<file path="src/rtl/reg_bank_wr_arbiter.sv">
// Round-robin write arbiter in front of a small register bank with a registered read port.
// One requester is accepted in IDLE, and its write is committed to the bank in the following COMMIT cycle.
module reg_bank_wr_arbiter #(
    parameter int REQ_NUM    = 4,
    parameter int DATA_WIDTH = 32,
    parameter int ADDR_WIDTH = 3
) (
    input  logic                          clk_i,
    input  logic                          rst_i,
    input  logic [REQ_NUM-1:0]            req_valid_i,
    output logic [REQ_NUM-1:0]            req_ready_o,
    input  logic [REQ_NUM*ADDR_WIDTH-1:0] req_addr_i,
    input  logic [REQ_NUM*DATA_WIDTH-1:0] req_dat_i,
    input  logic [ADDR_WIDTH-1:0]         rd_addr_i,
    output logic [DATA_WIDTH-1:0]         rd_dat_o,
    output logic                          wr_done_o,
    output logic [$clog2(REQ_NUM)-1:0]    grant_id_o
);

    localparam int DEPTH = 2 ** ADDR_WIDTH;
    localparam int ID_W  = $clog2(REQ_NUM);

    typedef enum logic {
        IDLE,
        COMMIT
    } state_t;

    state_t                  state_q;
    state_t                  state_d;
    logic [ID_W-1:0]         ptr_q;
    logic [ID_W-1:0]         ptr_nxt;
    logic [ID_W-1:0]         win_id;
    logic                    win_found;
    logic                    accept;
    int                      idx;
    logic [ID_W-1:0]         stg_id;
    logic [ADDR_WIDTH-1:0]   stg_addr;
    logic [DATA_WIDTH-1:0]   stg_dat;
    logic [DATA_WIDTH-1:0]   bank [DEPTH];

    // Search ptr, ptr+1, ... with wrap at REQ_NUM (works for non power-of-two counts).
    always_comb begin
        win_found = 1'b0;
        win_id    = '0;
        idx       = 0;
        for (int i = 0; i < REQ_NUM; i++) begin
            idx = int'(ptr_q) + i;
            if (idx >= REQ_NUM) begin
                idx = idx - REQ_NUM;
            end
            if (!win_found && req_valid_i[idx]) begin
                win_found = 1'b1;
                win_id    = ID_W'(idx);
            end
        end
    end

    always_comb begin
        state_d     = state_q;
        req_ready_o = '0;
        accept      = 1'b0;
        case (state_q)
            IDLE: begin
                if (win_found && !rst_i) begin
                    req_ready_o[win_id] = 1'b1;
                    accept              = 1'b1;
                    state_d             = COMMIT;
                end
            end
            COMMIT: begin
                state_d = IDLE;
            end
            default: begin
                state_d = IDLE;
            end
        endcase
    end

    assign ptr_nxt    = (stg_id == ID_W'(REQ_NUM - 1)) ? '0 : stg_id + 1'b1;
    assign grant_id_o = stg_id;

    always_ff @(posedge clk_i or posedge rst_i) begin
        if (rst_i) begin
            state_q   <= IDLE;
            ptr_q     <= '0;
            stg_id    <= '0;
            stg_addr  <= '0;
            stg_dat   <= '0;
            wr_done_o <= 1'b0;
        end else begin
            state_q   <= state_d;
            wr_done_o <= accept;
            if (accept) begin
                stg_id   <= win_id;
                stg_addr <= req_addr_i[int'(win_id)*ADDR_WIDTH +: ADDR_WIDTH];
                stg_dat  <= req_dat_i[int'(win_id)*DATA_WIDTH +: DATA_WIDTH];
            end
            if (state_q == COMMIT) begin
                ptr_q <= ptr_nxt;
            end
        end
    end

    // Read samples the bank before this edge's commit lands, so a same-cycle read sees the old word.
    always_ff @(posedge clk_i or posedge rst_i) begin
        if (rst_i) begin
            for (int i = 0; i < DEPTH; i++) begin
                bank[i] <= '0;
            end
            rd_dat_o <= '0;
        end else begin
            rd_dat_o <= bank[rd_addr_i];
            if (state_q == COMMIT) begin
                bank[stg_addr] <= stg_dat;
            end
        end
    end

`ifndef SV_ASSRT_DISABLE
    a_ready_onehot0: assert property (@(posedge clk_i) disable iff (rst_i)
        $onehot0(req_ready_o));
    a_done_single: assert property (@(posedge clk_i) disable iff (rst_i)
        wr_done_o |=> !wr_done_o);
    a_valid_known: assert property (@(posedge clk_i) disable iff (rst_i)
        !$isunknown(req_valid_i));
`endif

endmodule

</file>
<file path="config.mk">
export PLATFORM = ihp-sg13g2
export DESIGN_NAME = reg_bank_wr_arbiter
export DESIGN_NICKNAME = d
export VERILOG_FILES = /design/src/rtl/reg_bank_wr_arbiter.sv
export SDC_FILE = /design/constraint.sdc
export NUM_CORES = 1
export LEC_CHECK = 0
export BUFFER_PORTS_ARGS = -buffer_cell sg13g2_buf_2
export CORE_AREA = 30 30 288 355
export CTS_CLUSTER_SIZE = 4
export DETAILED_ROUTE_END_ITERATION = 12
export DIE_AREA = 0 0 318 385
export HOLD_SLACK_MARGIN = 0.1
export PLACE_DENSITY = 0.6
export SLEW_MARGIN = 30
export SYNTH_ARGS = -nofsm -noshare
export SYNTH_HDL_FRONTEND = slang
export SYNTH_SLANG_ARGS = --single-unit
</file>
<file path="constraint.sdc">
create_clock -name clk_i -period 13.1 [get_ports clk_i]
set_clock_uncertainty 0.2 [all_clocks]
set_input_delay 3.275 -clock clk_i [delete_from_list [all_inputs] [get_ports clk_i]]
set_output_delay 3.275 -clock clk_i [all_outputs]
set_load 0.05 [all_outputs]
</file>
-- Word-level counts from Yosys, hierarchy flattened
Index checks and enable logic that the tools add are counted.
- shift-type cells: 2
- add/sub/neg operators: 8
- $lt $le $gt $ge: 13
- reduce and logical (&&, ||, !) cells: 10
- $mul: 1
- bitwise gates (word level): 3
- eq/ne operators: 1
- multiplexer cells: 38
- operators by type and width (cell ; number):
    bitwise mux 256 bit ; 1
    2-to-1 mux 32 bit ; 7
    < comparator 32 x 4 -> 1 bit (second input constant) ; 4
    indexed part select 128 x 8 -> 32 bit ; 1
    binary-select mux 32 bit (select 3 bit) ; 1
    demux 32 bit (select 3 bit) ; 1
    2-to-1 mux 1 bit ; 15
    indexed part select 12 x 5 -> 3 bit ; 1
    subtractor 3 x 3 -> 4 bit (second input constant) ; 3
    2-to-1 mux 2 bit ; 5
    >= comparator 3 bit (second input constant) ; 3
    binary-select mux 1 bit (select 2 bit) ; 4
    >= comparator 4 bit (second input constant) ; 2
    2-to-1 mux 4 bit ; 2
    NOT 3 -> 4 bit ; 2
    adder 2 x 2 -> 3 bit (second input constant) ; 2
    logical AND 1 bit ; 6
    zero test 1 bit ; 4
    < comparator 4 x 1 -> 1 bit (second input constant) ; 1
    multiplier 2 x 2 -> 4 bit (second input constant) ; 1
    subtractor 2 x 3 -> 4 bit (second input constant) ; 1
    adder 2 x 1 -> 3 bit (second input constant) ; 1
    >= comparator 2 x 3 -> 1 bit (second input constant) ; 1
    < comparator 2 x 3 -> 1 bit (second input constant) ; 1
    6 further kinds ; 6
- logic and storage cells: 91
- bits in registers: 329
- output and inout port bits: 39
- bits of input ports: 149

-- Longest topological paths before layout
Gate-level depths: netlist (run 1).
- depth after elaboration: 21
- mapped depth: 9
- gate-level depth less buffers: 6

-- Worst setup path after synthesis (run 1)
Ideal clock, no wire load.
- kind: in2out
- from: in req_valid_i[3]
- to: out req_ready_o[1]
- arrival time: 4.168 ns
- data required time: 9.625 ns
- path buffers: 2
- stages: 5
- path slack: 5.457 ns
- cell sequence: buf_4 nor4_2 nand2b_2 buf_1 nor3_1
- longest elaborated chain between the ends: 19
- elaborated cells between the ends (all ways): 34
- classes of those cells: 2 x order compare; 24 x mux; 8 x reduce/logical
- ends and longest elaborated chain (what ; line ; RTL):
    start: declaration ; 10 ; input logic [REQ_NUM-1:0] req_valid_i,
    binary-select mux 1 bit (select 2 bit) ; 51 ; if (!win_found && req_valid_i[idx]) begin
    2-to-1 mux 1 bit (implied by the code) (2 in series) ; 51 ;
    2-to-1 mux 1 bit ; 51 ;
    zero test 1 bit ; 51 ;
    logical AND 1 bit ; 51 ;
    2-to-1 mux 1 bit ; 51 ;
    zero test 1 bit ; 51 ;
    logical AND 1 bit ; 51 ;
    [... 2 more ...] ; n/a ;
    logical AND 1 bit ; 51 ;
    2-to-1 mux 2 bit ; 51 ;
    < comparator 2 x 3 -> 1 bit (implied by the code) / >= comparator 2 x 1 -> 1 bit (equally long branches) ; 65 ; req_ready_o[win_id] = 1'b1;
    logical AND 1 bit (implied by the code) ; 65 ;
    2-to-1 mux 1 bit (implied by the code) ; 65 ;
    demux 1 bit (select 2 bit) ; 65 ;
    2-to-1 mux 4 bit (*) ; 64 ; if (win_found && !rst_i) begin
    2-to-1 mux 4 bit (*) ; 62 ; case (state_q)
    end: declaration ; 11 ; output logic [REQ_NUM-1:0] req_ready_o,
Mark *: on every way between the ends. The rest lies on a longest branch, timed or not. The select of a mux whose other input is x is not followed.

-- Worst setup path after layout (run 1)
- from: in req_valid_i[0]
- to: out req_ready_o[3]
The elaborated chain is that of the path after synthesis.

==> impl_results.md, run 1 <==
- Outcome: complete, but fails checks
- Failing checks: max-fanout violations
- Avg Inst Size Synth: ~24 um2
- Clk sinks: 328
- Syn Inst Count: around 1200
- Max-slew headroom: 68.5%
- Worst Tran Pin Value: 789 ps
- CTS Buf Count: 99
- IO Count: roughly 190
- Clock period minus worst slack: a little over 8000 ps
- Max-fanout violation count: 1
- Root buffer cell: buf_16
- Die Width: roughly 320 um
- Cts hold-fix bufs: 0
- Placed insts: ~1400
- Slowest-stage cell, CP: a221oi_1
- Hold/Removal Path Class: flop to flop
- DIE AREA: ~120000 um2
- Initial antenna violation count: 0
- Max cap viols: 0
- Worst-skew pair later-pin latency: between 300 and 400 ps
- Critical path arrival: about 4700 ps
- Chip height: 385 um
- ANT nets after route: 0
- Req. time, crit path: between 9000 and 10000 ps
- Post-CTS Setup Bufs: 0
- Initial Util: between 30% and 40%
- Initial DRC count: about 330
- Unrepaired setup endpoints after global routing: no
- CP Launch Type: input pin
- Overall Global Routing Usage: under 10%
- CP dominant cell by count: buf_2
- Max Slew Vio Count: 0
- HPWL Detailed: about 47000 um
- Setup TNS Final: 0 ps
- Std cell rows: 85
- Syn-to-layout area delta: 23.9%
- # diodes: 0
- Synth area leaders: dfrbpq_1, mux2_1, mux4_1
- Worst hold margin: about 110 ps
- Grt Metal3 use: 12.3%
- Number of detailed-route iterations in the first pass: 4
- Total number of vias: about 10000
- Top cell type's share of synthesized area: 55.7%
- First-pass GRT wire length: 90600 um
- R2R depth: 10
- Share of cells above drive strength 1: between 10% and 20%
- Crit Path Category: input pin to output port
- Max clock buf depth: 3
- Area leader, netlist: dfrbpq_1
- Post-synthesis sequential area ratio: 55.7%
- CP Cell Sequence: buf_2 -> buf_1 -> nand2_1 -> a21oi_1 -> a221oi_1 -> and3_1 -> buf_2
- Number of well taps: 0
- Max Fclk: 123 MHz
- Largest stage delay, worst path: 510 ps
- Crit. End Element: output port
- Yosys Warn Count: 1
- Most frequent cells after synthesis: dfrbpq_1, mux2_1, a21oi_1, nor2_1, mux4_1
- Port Buf Inserts: 187
- Vias in the first global route: 11900
- GRT Metal2 Usage: between 10 and 15%
- Area of the core: between 80000 and 90000 um2
- Post-synthesis net count: around 1300
- DRC Markers: 0
- Synth Flop Type: dfrbpq_1
- Post-cts resize count: 0
- Final core area utilization: between 40% and 50%
- Nets: roughly 1700
- Multi-input logic area: ~11000 um2
- Drt wl/cell: between 30 and 40 um
- Synth Cell Area: slightly below 30000 um2
- Power Dens Cells: roughly 130 nW/um2
- Fin. Hold Viols: 0
- Metal4 GRT Util: 0%
- GR peak layer: Metal2
- Total grt overflow: 0
- Crit Path Max Fanout: 8
- Leakage: between 3 and 4 uW
- H-tree Lvls: 4
- Final setup vio count: 0
- CTS clk-pin slew, worst paths: about 20 ps
- Post-synthesis register bit count: 328
- Largest net degree at the start of global routing: 17
- CTS tree: built
- Post-route clock period utilization: about 62%
- Fill cells: about 4700
- GP Congestion: 0.563
- Worst Hold Depth: 1
- Worst vdd rail ir drop: 0.00101 V
- Via/cell ratio: roughly 6.6
- Non-filler instance count after layout: approximately 1600
- WL final: 61200 um
- Unique cell type count in the Yosys netlist: 31
- Most frequent cell after synthesis: dfrbpq_1
- FF/Latch Area: roughly 16000 um2
## per-stage QoR
step	instance area (um2)	worst slack (ps)	total power [uW]
global route	35700	4810	4870
global placement	30600	4970	3030
floorplan	28800	3890	2840
detailed placement	30600	4890	3050
CTS	35700	4880	4730
finish	35700	4960	4700
## kinds of logic (layout without fill, tap and decap cells)
kind of cell	Yosys count	in the layout	synth area share (%)
compound gates	184	184	6.26
xor+xnor	1	1	0.0503
buf+inv	137	509	5.00
flops	328	328	55.7
mux	389	389	28.9
simple gates	145	145	4.04
## registers in the layout (all words and copies together) (netlist names)
register    flops
state_q         1
rd_dat_o       32
stg_dat        32
bank          256
grant_id_o      2
ptr_q           2
stg_addr        3
## layer usage
metal	share of wire [%]	wire length [um]	up-vias
Metal1	-	-	5329
Metal2	46	28300	4831
Metal3	53	32200	94
Metal4	1.1	663	0
Metal5	0	0	-
## cell usage in the layout (no fill, tap or decap), types with 3 or more instances in the layout
cell and n:
nand3_1 4, inv_1 9, buf_16 113, mux4_1 64
dfrbpq_1 328, buf_1 198, nand2b_1 6, o21ai_1 44
a21o_1 33, nand2_1 41, a221oi_1 3, nor2b_1 6
buf_2 187, a21oi_1 104, mux2_1 325, nor2_1 72
## worst paths after layout
path,from,end,slack (ps)
setup / recovery,req_valid_i[0],req_ready_o[3],4960
hold / removal,bank[227],bank[227],110
setup reg to reg,ptr_q[1],stg_dat[27],10310
hold reg to reg,bank[227],bank[227],110
max in group asynchronous,rst_i,rd_dat_o[27],8130
min in group asynchronous,rst_i,stg_dat[8],3040
## cell type report
cell class	instances	share of cell area, %
inverters	11	0.178
clock buffers	113	14.4
repair buffers	385	8.77
flip-flops and latches	328	45.0
multi-input cells	719	31.7
## worst max-delay path, delay by kind of cell
kind | cells | cell delay [ps]
simple gates | 2 | 430
buf+inv | 3 | 380
compound gates | 2 | 580
## power by group
group	switching (uW)	total, uW	internal, uW
combinational	398	852	454
clock	424	1670	1250
sequential	158	2170	2010
total	980	4700	3710
Power figures use the tool's default switching activity.
==> inputs of run 2 (changes only) <==
- ABC_AREA: unset -> 1
- CORE_AREA: 30 30 288 355 -> 30 30 289 356
- DIE_AREA: 0 0 318 385 -> 0 0 319 386
- clock period: 13.1 -> 8.3 ns (I/O delays scaled with it)
==> impl_results.md, run 2 <==
- Post-synthesis sequential area ratio: 55.6% (-0.17 points)
- Max Fclk: about 180 MHz
- Max reg flops: 256 (unchanged)
- DRC Markers: 0 (unchanged)
- Number of detailed-route iterations in the first pass: 4 (unchanged)
- Most frequent cells after synthesis: o21ai_1, dfrbpq_1, nand2_1, nor2_1, nand3_1
- Clock period minus worst slack: approximately 5700 ps
- Post-cts resize count: 0 (unchanged)
- Largest net degree at the start of global routing: 17 (unchanged)
- GP Congestion: 0.608 (+8.1%)
- Crit Path Category: input pin to output port
- Total number of vias: 14500 (+41%)
- H-tree Lvls: 4 (unchanged)
- Die Width: 319 um (+0.31%)
- IO Count: 188 (unchanged)
- Leakage: 3.15 uW (-3.9%)
- CP Cell Sequence: buf_2 -> inv_1 -> nand2_1 -> nand2_1 -> nor2_1 -> nor2_2 -> nand3_1 -> nand3_1 -> buf_1 -> buf_1 -> nor3_1 -> buf_2
- Top cell type's share of synthesized area: 55.6% (-0.17 points)
- First-pass GRT wire length: 102000 um (+12%)
- Hold/Removal Path Class: flop to flop
- Max-fanout violation count: 1 (unchanged)
- Post-CTS Setup Bufs: 0 (unchanged)
- Outcome: complete, but fails checks
- Largest stage delay, worst path: 240 ps (-270 ps)
- Initial Util: 34.4% (-0.42 points)
- Max Slew Vio Count: 0 (unchanged)
- Syn Inst Count: 1814 (+53%)
- Synth Cell Area: 28900 um2 (+0.31%)
- Max-slew headroom: 85.1% (+17 points)
- Port Buf Inserts: 187 (unchanged)
- Unique cell type count in the Yosys netlist: 25 (-19%)
- Reg2reg setup slack: 5690 ps (-4620 ps)
- Std cell rows: 86 (+1.2%)
- CTS Buf Count: 99 (unchanged)
- Most frequent cell after synthesis: o21ai_1
- Vias in the first global route: 15100 (+28%)
- Req. time, crit path: 6030 ps (-3590 ps)
- Worst-skew pair later-pin latency: 330 ps (about the same)
- Non-filler instance count after layout: 2386 (+53%)
- Worst vdd rail ir drop: 0.00284 V (+180%)
- CP bufs+invs: 5 (+2)
- Biggest regs: bank x256, rd_dat_o x32, stg_dat x32
- Metal3 WL post-DR: 32300 um (+0.30%)
- Syn-to-layout area delta: 34.7%
- Overall power: 8060 uW (+71%)
- Power Dens Cells: 207 nW/um2 (+57%)
- Critical path arrival: 3440 ps (-1220 ps)
- Chip height: 386 um (+0.26%)
- Synth area leaders: dfrbpq_1, o21ai_1, nand2_1
- Clk sinks: 328 (unchanged)
- Placed insts: 2104 (+46%)
- Commonest non-fill, non-tap cells in the layout: o21ai_1, dfrbpq_1, nand2_1
- Synth Flop Type: dfrbpq_1
- DIE AREA: 123000 um2 (+0.58%)
- Overall Global Routing Usage: 6.89% (+0.39 points)
- # diodes: 0 (unchanged)
- Final setup vio count: 0 (unchanged)
- CTS clk-pin slew, worst paths: 20 ps (about the same)
- Area leader, netlist: dfrbpq_1
- Crit-path leading delay family: simple AND/OR/NAND/NOR gates
- Max clock buf depth: 3 (unchanged)
- Post-route clock period utilization: ~70%
- Max cap viols: 0 (unchanged)
- Area of the core: 84100 um2 (+1.6%)
- CTS tree: built
- Worst Tran Pin Value: 373 ps (-415 ps)
- Crit. End Element: output port
- Routed Metal2 length: 31600 um (+12%)
- WL final: 65300 um (+6.7%)
- Failing checks: max-fanout violations
- Initial antenna violation count: 0 (unchanged)
- Via/cell ratio: 6.07 (-7.8%)
- CP Launch Type: input pin
- Total grt overflow: 0 (unchanged)
- Yosys Warn Count: 1 (unchanged)
- Share of cells above drive strength 1: 15.0% (-5.0 points)
- Unrepaired setup endpoints after global routing: no
- Biggest register: bank
- Nets: 2523 (+49%)
- Slowest-stage cell, CP: nand3_1
- HPWL Detailed: 47500 um (+2.1%)
- Metal4 WL: 1350 um (+100%)
- Post-synthesis net count: 1963 (+47%)
- Commonest non-fill, non-tap cell in the layout: o21ai_1
- Root buffer cell: buf_16
- Crit Path Max Fanout: 8 (unchanged)
- Drt wl/cell: 27.4 um (-30%)
- Avg Inst Size Synth: 15.9 um2 (-35%)
- Setup TNS Final: 0 ps (unchanged)
- Number of well taps: 0 (unchanged)
- Initial DRC count: 789 (+140%)
- Fin. Hold Viols: 0 (unchanged)
- Post-synthesis register bit count: 328 (unchanged)
- ANT nets after route: 0 (unchanged)
[run 2: cell types whose count changed after synthesis, moves of 55 or more]
cell	change
o21ai_1	+374
mux2_1	-293
nand2_1	+242
nand3_1	+127
inv_1	+99
nor2_1	+85
mux4_1	-64
buf_1	+55
[run 2: per-layer routing]
metal / GRT usage, % / up-vias / share of wire, %
Metal4: 0.0138 / 2 / 2.1
Metal1: - / 7463 / -
Metal5: 0 / - / 0.0031
Metal3: 12.1 / 264 / 49
Metal2: 15.8 / 6763 / 48
[run 2: repair_timing]
item / in CTS / in global routing
hold buffers: 169 / 0
endpoints found under the hold margin: 169 / 0
setup endpoints to repair: 0 / 0
[run 2: report_power, final]
group          internal [uW]  switching (uW)
registers               3110             225
clock network           1970             669
logic                    934            1150
[run 2: logic make-up after synthesis]
kind of cell	after synthesis	share of synthesized area [%]
DFF	328	55.6
muxes	32	2.01
buffers and inverters	250	6.61
AOI/OAI and AO/OA	548	17.8
and+or+nand+nor	653	17.9
xor gates and xnor gates	3	0.151
[run 2: tightest hold or removal path: stages, from the launching register on]
cell and delay [ps]:
dfrbpq_1 170, nand2_1 40, o21ai_1 40
[run 2: final cells by class]
| cell class | count | area [um2] |
|---|---|---|
| fill | 4878 | 45100 |
| timing repair buffer | 599 | 6220 |
| multi-input combinational | 1236 | 10900 |
| sequential | 328 | 16100 |
| clock buffer | 113 | 5130 |
| inverter | 110 | 602 |
[run 2: final timing paths]
kind / startpoint / to / cells after the start
setup / recovery: req_valid_i[3] / req_ready_o[0] / 12
hold / removal: bank[100] / bank[100] / 2
setup reg to reg: ptr_q[0] / stg_dat[31] / 18
hold reg to reg: bank[100] / bank[100] / 2
max in group asynchronous: rst_i / rd_dat_o[13] / 8
min in group asynchronous: rst_i / grant_id_o[1] / 2
[run 2: stage by stage]
stage | util, % | worst slack, ps | instance area [um2] | hold slack (ps)
after CTS | 46.3 | 2630 | 39000 | 100
after floorplan | - | 290 | 28900 | 67.9
final | 46.3 | 2590 | 39000 | 95.4
after global placement | 36.9 | 2680 | 31100 | 76.8
after global routing | 46.3 | 2500 | 39000 | 110
after detailed placement | 36.9 | 2640 | 31100 | 80.6
==> inputs of run 3 (changes only) <==
- PLACE_DENSITY: 0.6 -> 0.62
- clock period: 8.3 -> 5.05 ns (I/O delays scaled with it)
==> impl_results.md, run 3 (synthesis results as in run 2) <==
- Switching power: 3360 uW (+64%)
- Initial DRC count: 683 (-13%)
- GP Congestion: 0.602 (-1.0%)
- Drt wl/cell: 27.5 um (+0.60%)
- H-tree Lvls: 4 (unchanged)
- Total grt overflow: 0 (unchanged)
- Worst vdd rail ir drop: 0.00656 V (+130%)
- ANT nets after route: 0 (unchanged)
- Internal power: 9830 uW (+64%)
- Req. time, crit path: 3590 ps (-2440 ps)
- Clock period minus worst slack: 3930 ps
- Switching share of power: 25.5% (+0.099 points)
- Initial antenna violation count: 0 (unchanged)
- DRC Markers: 0 (unchanged)
- Clk network pwr share: 32.8% (about the same)
- CTS Buf Count: 99 (unchanged)
- Clk sinks: 328 (unchanged)
- Post-cts resize count: 0 (unchanged)
- HPWL Detailed: 47700 um (+0.31%)
- Final setup vio count: 0 (unchanged)
- Gate power share: 25.6% (-0.3 points)
- Reg2reg end: stg_dat[14]
- Overall Global Routing Usage: 6.93% (+0.040 points)
- Std cell rows: 86 (unchanged)
- Critical path arrival: 2460 ps (-980 ps)
- Leakage: 3.16 uW (+0.22%)
- Die Width: 319 um (unchanged)
- Cts hold-fix bufs: 157 (-7.1%)
- Largest net degree at the start of global routing: 17 (unchanged)
- Non-filler instance count after layout: 2379 (-0.29%)
- Sequential Power Share: 41.6% (+0.2 points)
- # diodes: 0 (unchanged)
- Post-route clock period utilization: between 70% and 80%
- Share of cells above drive strength 1: 15.2% (+0.21 points)
- Max Slew Vio Count: 0 (unchanged)
- Setup TNS Final: 0 ps (unchanged)
- First-pass GRT wire length: 102000 um (+0.71%)
- R2R Path Start: ptr_q[0]
- Root buffer cell: buf_16
- Post-CTS Setup Bufs: 0 (unchanged)
- Max reg flops: 256 (unchanged)
- Fill cells: 4898 (+0.41%)
- Max clock buf depth: 3 (unchanged)
- Commonest non-fill, non-tap cells in the layout: o21ai_1, dfrbpq_1, nand2_1
- Reg2reg setup slack: 2400 ps (-3290 ps)
- CTS tree: built
- Total number of vias: 14600 (+0.64%)
- Number of detailed-route iterations in the first pass: 5 (+1)
- Worst-skew pair later-pin latency: 320 ps (about the same)
- Chip height: 386 um (unchanged)
- CP Launch Type: input pin
- Hold/Removal Path Class: flop to flop
- Crit. End Element: output port
- Max Fclk: 255 MHz
- Fin. Hold Viols: 0 (unchanged)
- Crit Path Category: input pin to output port
- Biggest register: bank
- Worst Hold Depth: 2 (unchanged)
- Hold Crit Endpoint: bank[255]
- Max-slew headroom: 86.2% (+1.1 points)
- Max-fanout violation count: 1 (unchanged)
- Commonest non-fill, non-tap cell in the layout: o21ai_1
- Syn-to-layout area delta: 34.2%
- Worst Tran Pin Value: 346 ps (-26.9 ps)
- Max cap viols: 0 (unchanged)
- Via/cell ratio: 6.13 (+0.94%)
- Outcome: complete, but fails checks
- IO Count: 188 (unchanged)
- CTS clk-pin slew, worst paths: 20 ps (about the same)
- WL final: 65500 um (+0.30%)
- Biggest regs: bank x256, rd_dat_o x32, stg_dat x32
- Initial Util: 34.4% (unchanged)
- Power Dens Cells: 340 nW/um2 (+64%)
- Vias in the first global route: 15300 (+0.90%)
- Port Buf Inserts: 187 (unchanged)
- Unrepaired setup endpoints after global routing: no
- Final core area utilization: 46.1% (-0.18 points)
- R2R depth: 16 (-2)
- Placed insts: 2109 (+0.24%)
- Number of well taps: 0 (unchanged)
- Area of the core: 84100 um2 (unchanged)
- Min-delay src: bank[255]
- Failing checks: max-fanout violations
- DIE AREA: 123000 um2 (unchanged)
- Nets: 2516 (-0.28%)
- Crit Path Max Fanout: 8 (unchanged)
-- run 3: layer usage --
metal	share of wire (%)	wire [um]	GRT usage (%)
Metal2	48	31700	15.9
Metal4	2.4	1560	0.0620
Metal5	0	0	0
Metal3	49	32300	12.1
-- run 3: per-stage QoR --
step,hold WS (ps),setup WS (ps),instance area (um2),total power (uW)
3_5_place_dp,80.8,1160,31100,8220
2_1_floorplan,67.9,590,28900,7640
3_3_place_gp,77.0,1240,31100,8120
5_1_grt,107,1040,38800,13800
6_report,94.5,1120,38800,13200
4_1_cts,100,1160,38800,13200
-- run 3: layout make-up --
cell class / count / area (um2) / share of cell area, %
flip-flops and latches: 328 / 16100 / 41.4
multi-input cells: 1236 / 10900 / 28.2
repair buffers: 592 / 6070 / 15.6
inverters: 110 / 604 / 1.56
clock buffers: 113 / 5130 / 13.2
-- run 3: worst max path at each step --
stage / from / endpoint / cells past startpoint
final: req_valid_i[2] / req_ready_o[1] / 11
after global routing: req_valid_i[2] / req_ready_o[1] / 10
after CTS: req_valid_i[2] / req_ready_o[1] / 11
after detailed placement: req_valid_i[2] / req_ready_o[1] / 11
after global placement: req_valid_i[3] / req_ready_o[0] / 10
after floorplan: rst_i / bank[0] / 1
-- run 3: critical path, cell delays in order --
cell	delay, ps
buf_2	70
inv_1	40
nand2_1	30
nand2_1	90
nor2_1	140
nor2_2	70
nand3_1	60
nand3_1	200
buf_1	180
nor3_1	140
buf_2	180
-- run 3: power groups by stage --
stage | Clock (uW) | Sequential, uW | Combinational, uW
2_1_floorplan | 0 | 5570 | 2070
3_3_place_gp | 0 | 5530 | 2600
3_5_place_dp | 0 | 5540 | 2680
4_1_cts | 4350 | 5480 | 3360
5_1_grt | 4460 | 5580 | 3760
6_report | 4330 | 5490 | 3380
